===== config.mk =====
export PLATFORM = asap7
export DESIGN_NAME = y_frame_gen
export DESIGN_NICKNAME = d
export VERILOG_FILES = /design/src/rtl/y_frame_gen.sv
export SDC_FILE = /design/constraint.sdc
export NUM_CORES = 1
export LEC_CHECK = 0
export BUFFER_PORTS_ARGS = -buffer_cell BUFx2_ASAP7_75t_R
export CAP_MARGIN = 20
export CORE_MARGIN = 1
export CORE_UTILIZATION = 25
export CORNER = BC
export DETAILED_ROUTE_END_ITERATION = 10
export PLACE_DENSITY = 0.39
export SLEW_MARGIN = 25
export SYNTH_ARGS = -nofsm -noshare
export SYNTH_HDL_FRONTEND = slang
export SYNTH_SLANG_ARGS = --single-unit

===== constraint.sdc =====
# times in ps, capacitances in fF
create_clock -name clk -period 330 [get_ports clk]
set_input_delay 82.5 -clock clk [delete_from_list [all_inputs] [get_ports clk]]
set_output_delay 82.5 -clock clk [all_outputs]
set_load 0.5 [all_outputs]

===== src/rtl/y_frame_gen.sv =====
// ---------------------------------------------------------------------------
// y_frame_gen
// Synthetic Y-channel video source. Generates per_frame_vsync /
// per_frame_href / per_frame_clken / per_img_Y timing for a frame of
// (V_SYNC + V_BACK + IMG_VDISP) lines of (IMG_HDISP + H_BLANK) pixel ticks,
// filled with one of four test patterns chosen at frame start.
//
// Ports:
//   clk              pixel/system clock, all logic on the rising edge
//   rst              synchronous active-high reset
//   enable           level; requests frames (sampled in IDLE and at frame end)
//   pattern_sel[1:0] 0 h-ramp, 1 v-ramp, 2 8x8 checkerboard, 3 diagonal ramp
//   per_frame_vsync  high during the first V_SYNC lines of a frame
//   per_frame_href   high on active pixels only
//   per_frame_clken  one-clock strobe per pixel tick
//   per_img_Y[7:0]   pixel brightness, 0 whenever href is low
//   frame_done       one-clock pulse with the clken of the last frame tick
// ---------------------------------------------------------------------------
module y_frame_gen #(
    parameter logic [9:0] IMG_HDISP = 10'd640,
    parameter logic [9:0] IMG_VDISP = 10'd480,
    parameter logic [9:0] H_BLANK   = 10'd160,
    parameter logic [9:0] V_SYNC    = 10'd2,
    parameter logic [9:0] V_BACK    = 10'd2,
    parameter logic [3:0] CLKEN_DIV = 4'd1
) (
    input  logic       clk,
    input  logic       rst,
    input  logic       enable,
    input  logic [1:0] pattern_sel,
    output logic       per_frame_vsync,
    output logic       per_frame_href,
    output logic       per_frame_clken,
    output logic [7:0] per_img_Y,
    output logic       frame_done
);

    localparam logic [0:0] ST_IDLE = 1'b0;
    localparam logic [0:0] ST_RUN  = 1'b1;

    // Line counter is 12 bits wide so that V_SYNC+V_BACK+IMG_VDISP can never
    // overflow it, whatever the 10-bit parameters are set to.
    localparam logic [9:0]  LINE_LAST    = IMG_HDISP + H_BLANK - 10'd1;
    localparam logic [11:0] VSYNC_END    = {2'b00, V_SYNC};
    localparam logic [11:0] ACTIVE_START = {2'b00, V_SYNC} + {2'b00, V_BACK};
    localparam logic [11:0] FRAME_LAST   = ACTIVE_START + {2'b00, IMG_VDISP} - 12'd1;
    localparam logic [3:0]  DIV_LAST     = CLKEN_DIV - 4'd1;

    // Test pattern value for an active pixel; only the low 8 bits of x and y
    // matter because every pattern is truncated to 8 bits.
    function automatic logic [7:0] pattern_pix(
        input logic [1:0] sel,
        input logic [7:0] x,
        input logic [7:0] y
    );
        logic [7:0] pix;
        case (sel)
            2'd0:    pix = x;
            2'd1:    pix = y;
            2'd2:    pix = (x[3] ^ y[3]) ? 8'hFF : 8'h00;
            2'd3:    pix = x + y;
            default: pix = 8'h00;
        endcase
        return pix;
    endfunction

    logic [0:0]  state_r;
    logic [3:0]  div_r;
    logic [9:0]  col_r;
    logic [11:0] line_r;
    logic [1:0]  pat_r;

    logic        vsync_r;
    logic        href_r;
    logic        clken_r;
    logic [7:0]  y_r;
    logic        done_r;

    logic        tick_s;
    logic        last_col_s;
    logic        last_line_s;
    logic        frame_end_s;
    logic        vsync_s;
    logic        href_s;
    logic [7:0]  y_row_s;
    logic [7:0]  pix_s;
    logic [9:0]  col_nxt_s;
    logic [11:0] line_nxt_s;

    // Tick detection and the output values for the current position (l, c).
    always_comb begin
        tick_s      = (state_r == ST_RUN) && (div_r == DIV_LAST);
        last_col_s  = (col_r == LINE_LAST);
        last_line_s = (line_r == FRAME_LAST);
        frame_end_s = tick_s && last_col_s && last_line_s;
        vsync_s     = (line_r < VSYNC_END);
        href_s      = (line_r >= ACTIVE_START) && (col_r < IMG_HDISP);
        // Only the low byte of y is consumed, so subtract modulo 256.
        y_row_s     = line_r[7:0] - ACTIVE_START[7:0];
        if (href_s) begin
            pix_s = pattern_pix(pat_r, col_r[7:0], y_row_s);
        end else begin
            pix_s = 8'h00;
        end
    end

    // Next raster position: column wraps at the end of a line, line wraps at
    // the end of the frame so back-to-back frames need no extra cycle.
    always_comb begin
        col_nxt_s  = col_r + 10'd1;
        line_nxt_s = line_r;
        if (last_col_s) begin
            col_nxt_s = 10'd0;
            if (last_line_s) begin
                line_nxt_s = 12'd0;
            end else begin
                line_nxt_s = line_r + 12'd1;
            end
        end else begin
            col_nxt_s  = col_r + 10'd1;
            line_nxt_s = line_r;
        end
    end

    // Frame state machine, pixel divider, raster counters and output registers.
    always_ff @(posedge clk) begin
        if (rst) begin
            state_r <= ST_IDLE;
            div_r   <= 4'd0;
            col_r   <= 10'd0;
            line_r  <= 12'd0;
            pat_r   <= 2'd0;
            vsync_r <= 1'b0;
            href_r  <= 1'b0;
            clken_r <= 1'b0;
            y_r     <= 8'h00;
            done_r  <= 1'b0;
        end else begin
            case (state_r)
                ST_IDLE: begin
                    div_r   <= 4'd0;
                    col_r   <= 10'd0;
                    line_r  <= 12'd0;
                    pat_r   <= pattern_sel;
                    vsync_r <= 1'b0;
                    href_r  <= 1'b0;
                    clken_r <= 1'b0;
                    y_r     <= 8'h00;
                    done_r  <= 1'b0;
                    if (enable) begin
                        state_r <= ST_RUN;
                    end else begin
                        state_r <= ST_IDLE;
                    end
                end
                ST_RUN: begin
                    if (tick_s) begin
                        // Outputs describe the position held before this edge.
                        div_r   <= 4'd0;
                        clken_r <= 1'b1;
                        vsync_r <= vsync_s;
                        href_r  <= href_s;
                        y_r     <= pix_s;
                        done_r  <= frame_end_s;
                        col_r   <= col_nxt_s;
                        line_r  <= line_nxt_s;
                        if (frame_end_s) begin
                            // Frame boundary is the only place a new pattern
                            // or a stop request takes effect.
                            if (enable) begin
                                pat_r   <= pattern_sel;
                                state_r <= ST_RUN;
                            end else begin
                                pat_r   <= pat_r;
                                state_r <= ST_IDLE;
                            end
                        end else begin
                            pat_r   <= pat_r;
                            state_r <= ST_RUN;
                        end
                    end else begin
                        // Between ticks vsync/href/Y hold their values.
                        div_r   <= div_r + 4'd1;
                        clken_r <= 1'b0;
                        done_r  <= 1'b0;
                        state_r <= ST_RUN;
                    end
                end
                default: begin
                    state_r <= ST_IDLE;
                    div_r   <= 4'd0;
                    col_r   <= 10'd0;
                    line_r  <= 12'd0;
                    pat_r   <= 2'd0;
                    vsync_r <= 1'b0;
                    href_r  <= 1'b0;
                    clken_r <= 1'b0;
                    y_r     <= 8'h00;
                    done_r  <= 1'b0;
                end
            endcase
        end
    end

    assign per_frame_vsync = vsync_r;
    assign per_frame_href  = href_r;
    assign per_frame_clken = clken_r;
    assign per_img_Y       = y_r;
    assign frame_done      = done_r;

endmodule

## Word level (Yosys, flattened, before mapping)

Index checks and enable logic that the tools add are counted.

- Bits in registers: 41
- Input port bits: 5
- Word-level logic and storage cells: 67

- $add $sub $neg: 5
- $lt $le $gt $ge: 3
- Equality and inequality tests: 9
- Multiplexer cells: 30
- Bitwise gates (word level): 2
- Reductions and logical operators: 8

Operators with widths:

| cell | number |
|---|---|
| $mux 12 | 3 |
| $pmux 8 s4 | 1 |
| $mux 8 | 3 |
| $pmux 12 s2 | 1 |
| $mux 10 | 2 |
| $pmux 10 s2 | 1 |
| $pmux 8 s2 | 1 |
| $add 12x1->12 const B | 1 |
| $eq 12x9->1 const B | 1 |
| $ge 12x3->1 const B | 1 |
| $lt 12x2->1 const B | 1 |
| $add 10x1->10 const B | 1 |
| $eq 10x10->1 const B | 1 |
| $lt 10x10->1 const B | 1 |
| $pmux 1 s2 | 5 |
| $add 8x8->8 | 1 |
| $pmux 4 s2 | 1 |
| $sub 8x3->8 const B | 1 |
| $mux 1 | 7 |
| $mux 2 | 3 |
| $ne 2x1->1 const B | 3 |
| $add 4x1->4 const B | 1 |
| $eq 2x2->1 const B | 2 |
| $logic_and 1x1->1 | 4 |
| other kinds (10) | 10 |

## Logic depth before layout (Yosys ltp)

Gate-level depths: netlist of run 1.

- Word-level depth: 7
- Mapped depth: 12
- Mapped depth without buffers: 11

## Worst setup path after synthesis of run 1

Ideal clock, no wire load.

- Path type: register -> register
- From: register line_r[0]
- To: register y_r[7] (netlist: per_img_Y[7])
- Setup time: 10.0 ps
- Data arrival time: 294.8 ps
- Required time: 320.0 ps
- Path slack: 25.1 ps
- Stages on the path, launching flop included: 13
- Path buffers: 1
- Cell sequence: DFFHQNx1 -> BUFx2 -> NOR2x1 -> FAx1 -> FAx1 -> INVx1 -> AOI22x1 -> OA21x2 -> OR4x1 -> AND5x1 -> OR3x1 -> XNOR2x2 -> AO222x2

- Word-level cells in the longest chain between the ends: 7
- Elaborated cells between the ends (all ways): 10
- Those cells by class: add/sub: 2; order compare: 1; mux: 5; bitwise: 1; reduce/logical: 1

RTL lines:

| element | line | source |
|---|---|---|
| from (decl) | 70 | `logic [11:0] line_r;` |
| from (signal assigned) | 166 | `line_r <= line_nxt_s;` |
| parallel branches: the longest is 4 deep, another holds $sub 8x3->8 | -- |  |
| $mux 8 * | 100 | `if (href_s) begin` |
| $mux 8 * | 157 | `if (tick_s) begin` |
| $pmux 8 s2 * | 139 | `case (state_r)` |
| to (signal assigned) | 163 | `y_r <= pix_s;` |
| to (decl) | 76 | `logic [7:0] y_r;` |

Every way passes the cells marked *. The select of a mux whose other input is x is not followed.
A chain may end at the register's enable or synchronous reset.

## Final worst setup path of run 1

- From: register col_r[0]
- To: register y_r[7] (netlist: per_img_Y[7])

- Word-level cells in the longest chain between the ends: 5
- Elaborated cells between the ends (all ways): 7
- Those cells by class: add/sub: 1; order compare: 1; mux: 4; reduce/logical: 1

RTL lines:

| element | line | source |
|---|---|---|
| from (decl) | 69 | `logic [9:0] col_r;` |
| from (signal assigned) | 165 | `col_r <= col_nxt_s;` |
| $add 8x8->8 or $lt 10x10->1 (tied branches) | 61, 97 |  |
| $pmux 8 s4 or $logic_and 1x1->1 (tied branches) | 57, 97 |  |
| $mux 8 * | 100 |  |
| $mux 8 * | 157 |  |
| $pmux 8 s2 * | 139 |  |

Every way passes the cells marked *; elsewhere a longest branch is shown, timed or not. The select of a mux whose other input is x is not followed.

==> impl_metrics.json, run 1 <==
{
  "cts_tree": "done",
  "num_antenna_cells": 0,
  "hold_start": "per_img_Y[0]$_SDFFE_PP0P_",
  "numPortBuffers": 16,
  "netlist_area_um2": 36.2,
  "finalPower_uw": 368,
  "rrSetupSlack_ps": 32,
  "cp-end-kind": "flip-flop",
  "htree_levels": 2,
  "gp_congestion": 0.531,
  "final_cells": 395,
  "route.m3.wl_um": 356,
  "hold_path_end": "per_img_Y[0]$_SDFFE_PP0P_",
  "synth_cell_type_count": 31,
  "finalSetupViolCount": 0,
  "worst_ep_required_time_ps": 372,
  "clk_root_buffer_cell": "BUFx4",
  "row_count": 44,
  "syn_avg_cell_area_um2": 0.126,
  "seq_area_frac_synth_pct": 33.1,
  "finClkSkew_ps": 2.75,
  "viasPerCell": 6.26,
  "start_util_pct": 25.4,
  "grt_pass1_vias": 2293,
  "rsz0062_at_grt": "no",
  "vdd_ir_drop_max_v": 0.00247,
  "die_w_um": 14.0,
  "wl_um": 759,
  "ys_ff_latch": 41,
  "coreArea_um2": 142,
  "p_leak_uw": 0.0270,
  "timing.slew.headroom_pct": 72.4,
  "vias": 2473,
  "synthCells": 287,
  "slew_violations": 0,
  "drtAntennaViolNets": 0,
  "hp-class": "flip-flop to flip-flop",
  "clkTransAtPathRegs_ps": 20,
  "grt_usage_pct": 4.94,
  "path_max_fanout": 6,
  "areaGrowthSynthToFinish_pct": 13.0,
  "drc_errors": 0,
  "design_area_um2": 40.9,
  "dp.cells": 388,
  "maxCapViolations": 0,
  "critPathKind": "flip-flop to flip-flop",
  "drive_gt1_share_pct": 35.5,
  "cp-start-kind": "flip-flop",
  "period_needed_ps": 298,
  "synth_area_leader_cell": "DFFHQNx1",
  "drt-initial-drc-count": 32,
  "cts_setup_buffers": 0,
  "clkSinkCount": 41,
  "dieArea_um2": 197,
  "outcome": "complete, no violations",
  "m4RoutedLength_um": 31,
  "grt_max_degree": 24,
  "synth_area_leaders": "DFFHQNx1, XNOR2x2, OR3x1",
  "place_area_um2": 39.8,
  "r2r-start": "col_r[0]$_SDFFE_PP0P_",
  "wire_per_inst_um": 1.92,
  "seqCellArea_um2": 12.0,
  "die_y_um": 14.0,
  "fin_crit_sh_pct": 90.2,
  "min_path_cells": 1,
  "finalHoldViolations": 0,
  "rr_worst_depth": 11,
  "clockBufferDepth": 2,
  "wl_m2_um": 360,
  "yosysWarnings": 1,
  "io_pins": 17,
  "grt_pass1_wl_mm": 1.20,
  "cts_inserted_buffers": 5,
  "cp_data_arrival_time_ps": 339,
  "r2r-end": "per_img_Y[7]$_SDFFE_PP0P_",
  "drt_pass1_iterations": 3,
  "tightest_slew_ps": 88.2,
  "clk_latency_ps": 43,
  "fmax_ghz": 3.36,
  "grt-ovfl-total": 0,
  "nFillCells": 666,
  "hpwl_um": 588,
  "hold_buffers": 0,
  "synth.net_count": 294,
  "multi_input_area_um2": 21.5,
  "yosysTopAreaCellShare_pct": 33.1,
  "nets": 314,
  "fin_tns_setup_ps": 0,
  "cts_resized": 0,
  "powerDensity_nw_per_um2": 8990
}
layer usage:
metal  share of wire (%)  vias to the layer above  global-route usage [%]
M1                     -                     1018                       -
M2                    47                     1376                    12.1
M3                    47                       66                    9.36
M4                   4.1                       13                    1.46
M5                   1.4                        0                    1.12
M6                     0                        0                       0
M7                     0                        -                       0
worst max-delay path by stage:
stage                                 startpoint                         to  depth (start not counted)
after CTS                  col_r[0]$_SDFFE_PP0P_  per_img_Y[7]$_SDFFE_PP0P_                         11
after floorplan           line_r[0]$_SDFFE_PP0P_  per_img_Y[7]$_SDFFE_PP0P_                         12
after global routing       col_r[0]$_SDFFE_PP0P_  per_img_Y[7]$_SDFFE_PP0P_                         11
after detailed placement   col_r[0]$_SDFFE_PP0P_  per_img_Y[7]$_SDFFE_PP0P_                         11
final                      col_r[0]$_SDFFE_PP0P_  per_img_Y[7]$_SDFFE_PP0P_                         11
after global placement     col_r[0]$_SDFFE_PP0P_  per_img_Y[7]$_SDFFE_PP0P_                         11
cells by family (layout without fill, tap and decap cells):
family                     Yosys count  in the layout  share of synthesized area (%)
buffers and inverters               49             69                           7.42
xor gates and xnor gates            24             24                           10.6
DFF                                 41             41                           33.1
and+or+nand+nor                    109            109                           27.2
adders and majority gates            4              4                           1.85
AOI/OAI and AO/OA                   60             60                           19.9
through the flow:
stage                     worst slack, ps  utilization (%)  hold slack, ps
after floorplan                      25.1                -            34.4
final                                32.2             28.7            36.1
after global placement               32.8             27.9            35.3
after CTS                            33.2             28.7            36.2
after detailed placement             29.6             27.9            36.0
after global routing                 22.4             28.7            37.0
area by class of cell:
type	count	share of cell area (%)
Multi-Input combinational cell	197	52.7
Sequential cell	41	29.3
Tap cell	88	6.28
Timing Repair Buffer	29	5.64
Inverter	33	3.53
Clock buffer	7	2.60
where the power goes:
| part | internal (µW) | total, µW | switching, µW |
|---|---|---|---|
| logic | 10.4 | 25.4 | 15.0 |
| registers | 189 | 193 | 3.73 |
| clock network | 84.0 | 149 | 65.5 |
registers in the layout, summed over array words and instances, names as in the netlist:
register and cells:
line_r 12, col_r 10, per_img_Y 8, div_r 4, pat_r 2, frame_done 1
per_frame_clken 1, per_frame_href 1, per_frame_vsync 1, state_r 1
synthesized netlist by cell type:
master	number
OA211x2	8
AO21x1	13
NAND2x1	14
AND2x4	1
AND3x1	20
DFFHQNx1	41
OR4x1	10
AO221x1	3
OA21x2	3
INVx1	33
OA33x2	1
NOR2x1	8
BUFx2	15
OAI22x1	2
AOI221x1	1
OAI21x1	10
MAJx2	2
AND2x2	20
AOI22x1	1
AO222x2	2
XNOR2x2	13
AO32x1	4
AND5x1	2
OR2x2	10
XOR2x2	11
OR3x1	22
AND4x1	2
AOI21x1	10
OA31x2	2
FAx1	2
BUFx6f	1
critical path: stages, from the launching register on:
cell	delay (ps)
DFFHQNx1	55
NOR2x1	16
FAx1	30
FAx1	25
INVx1	19
AOI22x1	10
OA21x2	21
OR4x1	32
AND5x1	22
OR3x1	20
XNOR2x2	19
AO222x2	27
layout by cell type (no fill, tap or decap), types with 5 or more instances in the layout:
cell      netlist  routed
NAND2x1        14      14
NOR2x1          8       8
BUFx2          15      16
BUFx3           0      13
OR3x1          22      22
AOI21x1        10      10
OAI21x1        10      10
AO21x1         13      13
DFFHQNx1       41      41
AND3x1         20      20
BUFx4           0       5
XOR2x2         11      11
AND2x2         20      20
XNOR2x2        13      13
OR2x2          10      10
INVx1          33      33
OA211x2         8       8
OR4x1          10      10
Note: power is estimated with default switching activity, not from simulation.
==> run 2, diff against run 1 <==
- REMOVE_ABC_BUFFERS: default -> 1
==> run 2 against run 1 <==
Flip-flop and latch count unchanged. Worst hold slack worse by 0.28 ps. Core utilization down 0.40 points. Clock skew up 0.54 ps. Largest power group unchanged.
==> impl_metrics.json, run 2 (same netlist as run 1, synthesis figures left out) <==
{
  "rrSetupSlack_ps": 32,
  "slew_violations": 0,
  "powerDensity_nw_per_um2": 8270,
  "maxCapViolations": 0,
  "cts_resized": 0,
  "design_area_um2": 40.3,
  "path_buf_inv": 1,
  "clkTransAtPathRegs_ps": 20,
  "start_util_pct": 25.4,
  "gp_congestion": 0.520,
  "path_delay_family": "simple AND/OR/NAND/NOR gates",
  "numPortBuffers": 16,
  "clk_latency_ps": 45,
  "seqCellArea_um2": 12.0,
  "cp-start-kind": "flip-flop",
  "die_y_um": 14.0,
  "clkSinkCount": 41,
  "worst_ep_required_time_ps": 373,
  "wire_per_inst_um": 1.85,
  "dieArea_um2": 197,
  "coreArea_um2": 142,
  "grt_max_degree": 24,
  "mostFrequentLayoutCells": "DFFHQNx1, INVx1, OR3x1",
  "die_w_um": 14.0,
  "critPathKind": "flip-flop to flip-flop",
  "vias": 2432,
  "row_count": 44,
  "grt_usage_pct": 4.78,
  "areaGrowthSynthToFinish_pct": 11.4,
  "mostFrequentLayoutCell": "DFFHQNx1",
  "drt-initial-drc-count": 30,
  "viasPerCell": 6.19,
  "pwr-share-seq_pct": 57.7,
  "top_register": "line_r",
  "tightest_slew_ps": 83.1,
  "rsz0062_at_grt": "no",
  "fin_crit_sh_pct": 90.3,
  "largest_register_ffs": 12,
  "drtAntennaViolNets": 0,
  "fmax_ghz": 3.36,
  "rr_worst_depth": 11,
  "fin_tns_setup_ps": 0,
  "grt_pass1_wl_mm": 1.16,
  "period_needed_ps": 298,
  "cp_data_arrival_time_ps": 341,
  "whs_ps": 35.8,
  "multi_input_area_um2": 21.5,
  "drive_gt1_share_pct": 35.1,
  "combPwrFrac_pct": 7.6,
  "finClkSkew_ps": 3.29,
  "wl_um": 729,
  "critPathMostFrequentCell": "FAx1",
  "grt-ovfl-total": 0,
  "grt_pass1_vias": 2366,
  "cts_setup_buffers": 0,
  "drc_errors": 0,
  "place_area_um2": 39.5,
  "clkPwrFrac_pct": 34.7,
  "hp-class": "flip-flop to flip-flop",
  "path_max_fanout": 6,
  "finalHoldViolations": 0,
  "clockBufferDepth": 2,
  "timing.slew.headroom_pct": 74.0,
  "cp-end-kind": "flip-flop",
  "power.switching_uw": 89.7,
  "r2r-start": "col_r[0]$_SDFFE_PP0P_",
  "r2r-end": "per_img_Y[7]$_SDFFE_PP0P_",
  "htree_levels": 2,
  "clk_root_buffer_cell": "BUFx4",
  "vdd_ir_drop_max_v": 0.00182,
  "io_pins": 17,
  "hold_start": "per_img_Y[0]$_SDFFE_PP0P_",
  "num_antenna_cells": 0,
  "intPower_uw": 244,
  "hold_buffers": 0,
  "nFillCells": 663,
  "cts_tree": "done",
  "hold_path_end": "per_img_Y[0]$_SDFFE_PP0P_",
  "finalSetupViolCount": 0,
  "cp_slowest_cell": "DFFHQNx1",
  "switching_share_pct": 26.9,
  "cts_inserted_buffers": 5,
  "drt_pass1_iterations": 3,
  "crit_path_cell_trace": "NOR2x1 -> FAx1 -> FAx1 -> INVx1 -> AOI22x1 -> OA21x2 -> OR4x1 -> AND5x1 -> OR3x1 -> XNOR2x2 -> AO222x2",
  "outcome": "complete, no violations",
  "hpwl_um": 558,
  "p_leak_uw": 0.0262,
  "nets": 311,
  "critical_path.max_stage_delay_ps": 54,
  "min_path_cells": 1
}
-- run 2: cell count changes in the layout (fill, tap and decap cells not counted) --
cell | previous run | this run
BUFx24 | 1 | 0
INVx5 | 0 | 1
BUFx2 | 16 | 17
INVx3 | 0 | 1
BUFx4f | 1 | 0
BUFx3 | 13 | 10
-- run 2: layer usage --
metal,share of wire (%),global-route usage (%),wire [µm],vias up
M3,47,9.17,340,49
M7,0,0,0,-
M4,4.0,1.52,29,15
M5,2.6,1.76,19,0
M6,0,0,0,0
M2,47,10.8,339,1355
M1,-,-,-,1013
-- run 2: layout make-up --
type / count / area share (%)
multi-input combinational: 197 / 53.4
sequential: 41 / 29.7
tap: 88 / 6.37
timing repair buffer: 26 / 5.07
inverter: 33 / 3.58
clock buffer: 6 / 1.45
clock inverter: 2 / 0.434
-- run 2: how the worst max path moves through the flow --
| stage | cells past startpoint | to | from | slack [ps] |
|---|---|---|---|---|
| 2_1_floorplan | 11 | per_img_Y[7]$_SDFFE_PP0P_ | line_r[0]$_SDFFE_PP0P_ | 18 |
| 3_3_place_gp | 11 | per_img_Y[7]$_SDFFE_PP0P_ | col_r[0]$_SDFFE_PP0P_ | 32 |
| 3_5_place_dp | 11 | per_img_Y[7]$_SDFFE_PP0P_ | col_r[0]$_SDFFE_PP0P_ | 28 |
| 4_1_cts | 11 | per_img_Y[7]$_SDFFE_PP0P_ | col_r[0]$_SDFFE_PP0P_ | 31 |
| 5_1_grt | 11 | per_img_Y[7]$_SDFFE_PP0P_ | col_r[0]$_SDFFE_PP0P_ | 23 |
| 6_report | 11 | per_img_Y[7]$_SDFFE_PP0P_ | col_r[0]$_SDFFE_PP0P_ | 32 |
-- run 2: power groups by stage --
stage          clock (µW)  combinational [µW]  sequential (µW)
2_1_floorplan           0                17.9              201
3_3_place_gp            0                25.9              200
3_5_place_dp            0                25.5              200
4_1_cts               120                25.6              192
5_1_grt               126                27.0              192
6_report              116                25.2              192
-- run 2: through the flow --
step	total power, µW	instances	setup slack (ps)	util (%)
floorplan	219	271	18.3	-
global placement	226	385	31.7	27.8
detailed placement	225	385	27.7	27.8
CTS	338	393	31.0	28.3
global route	345	393	22.5	28.3
finish	333	393	32.0	28.3
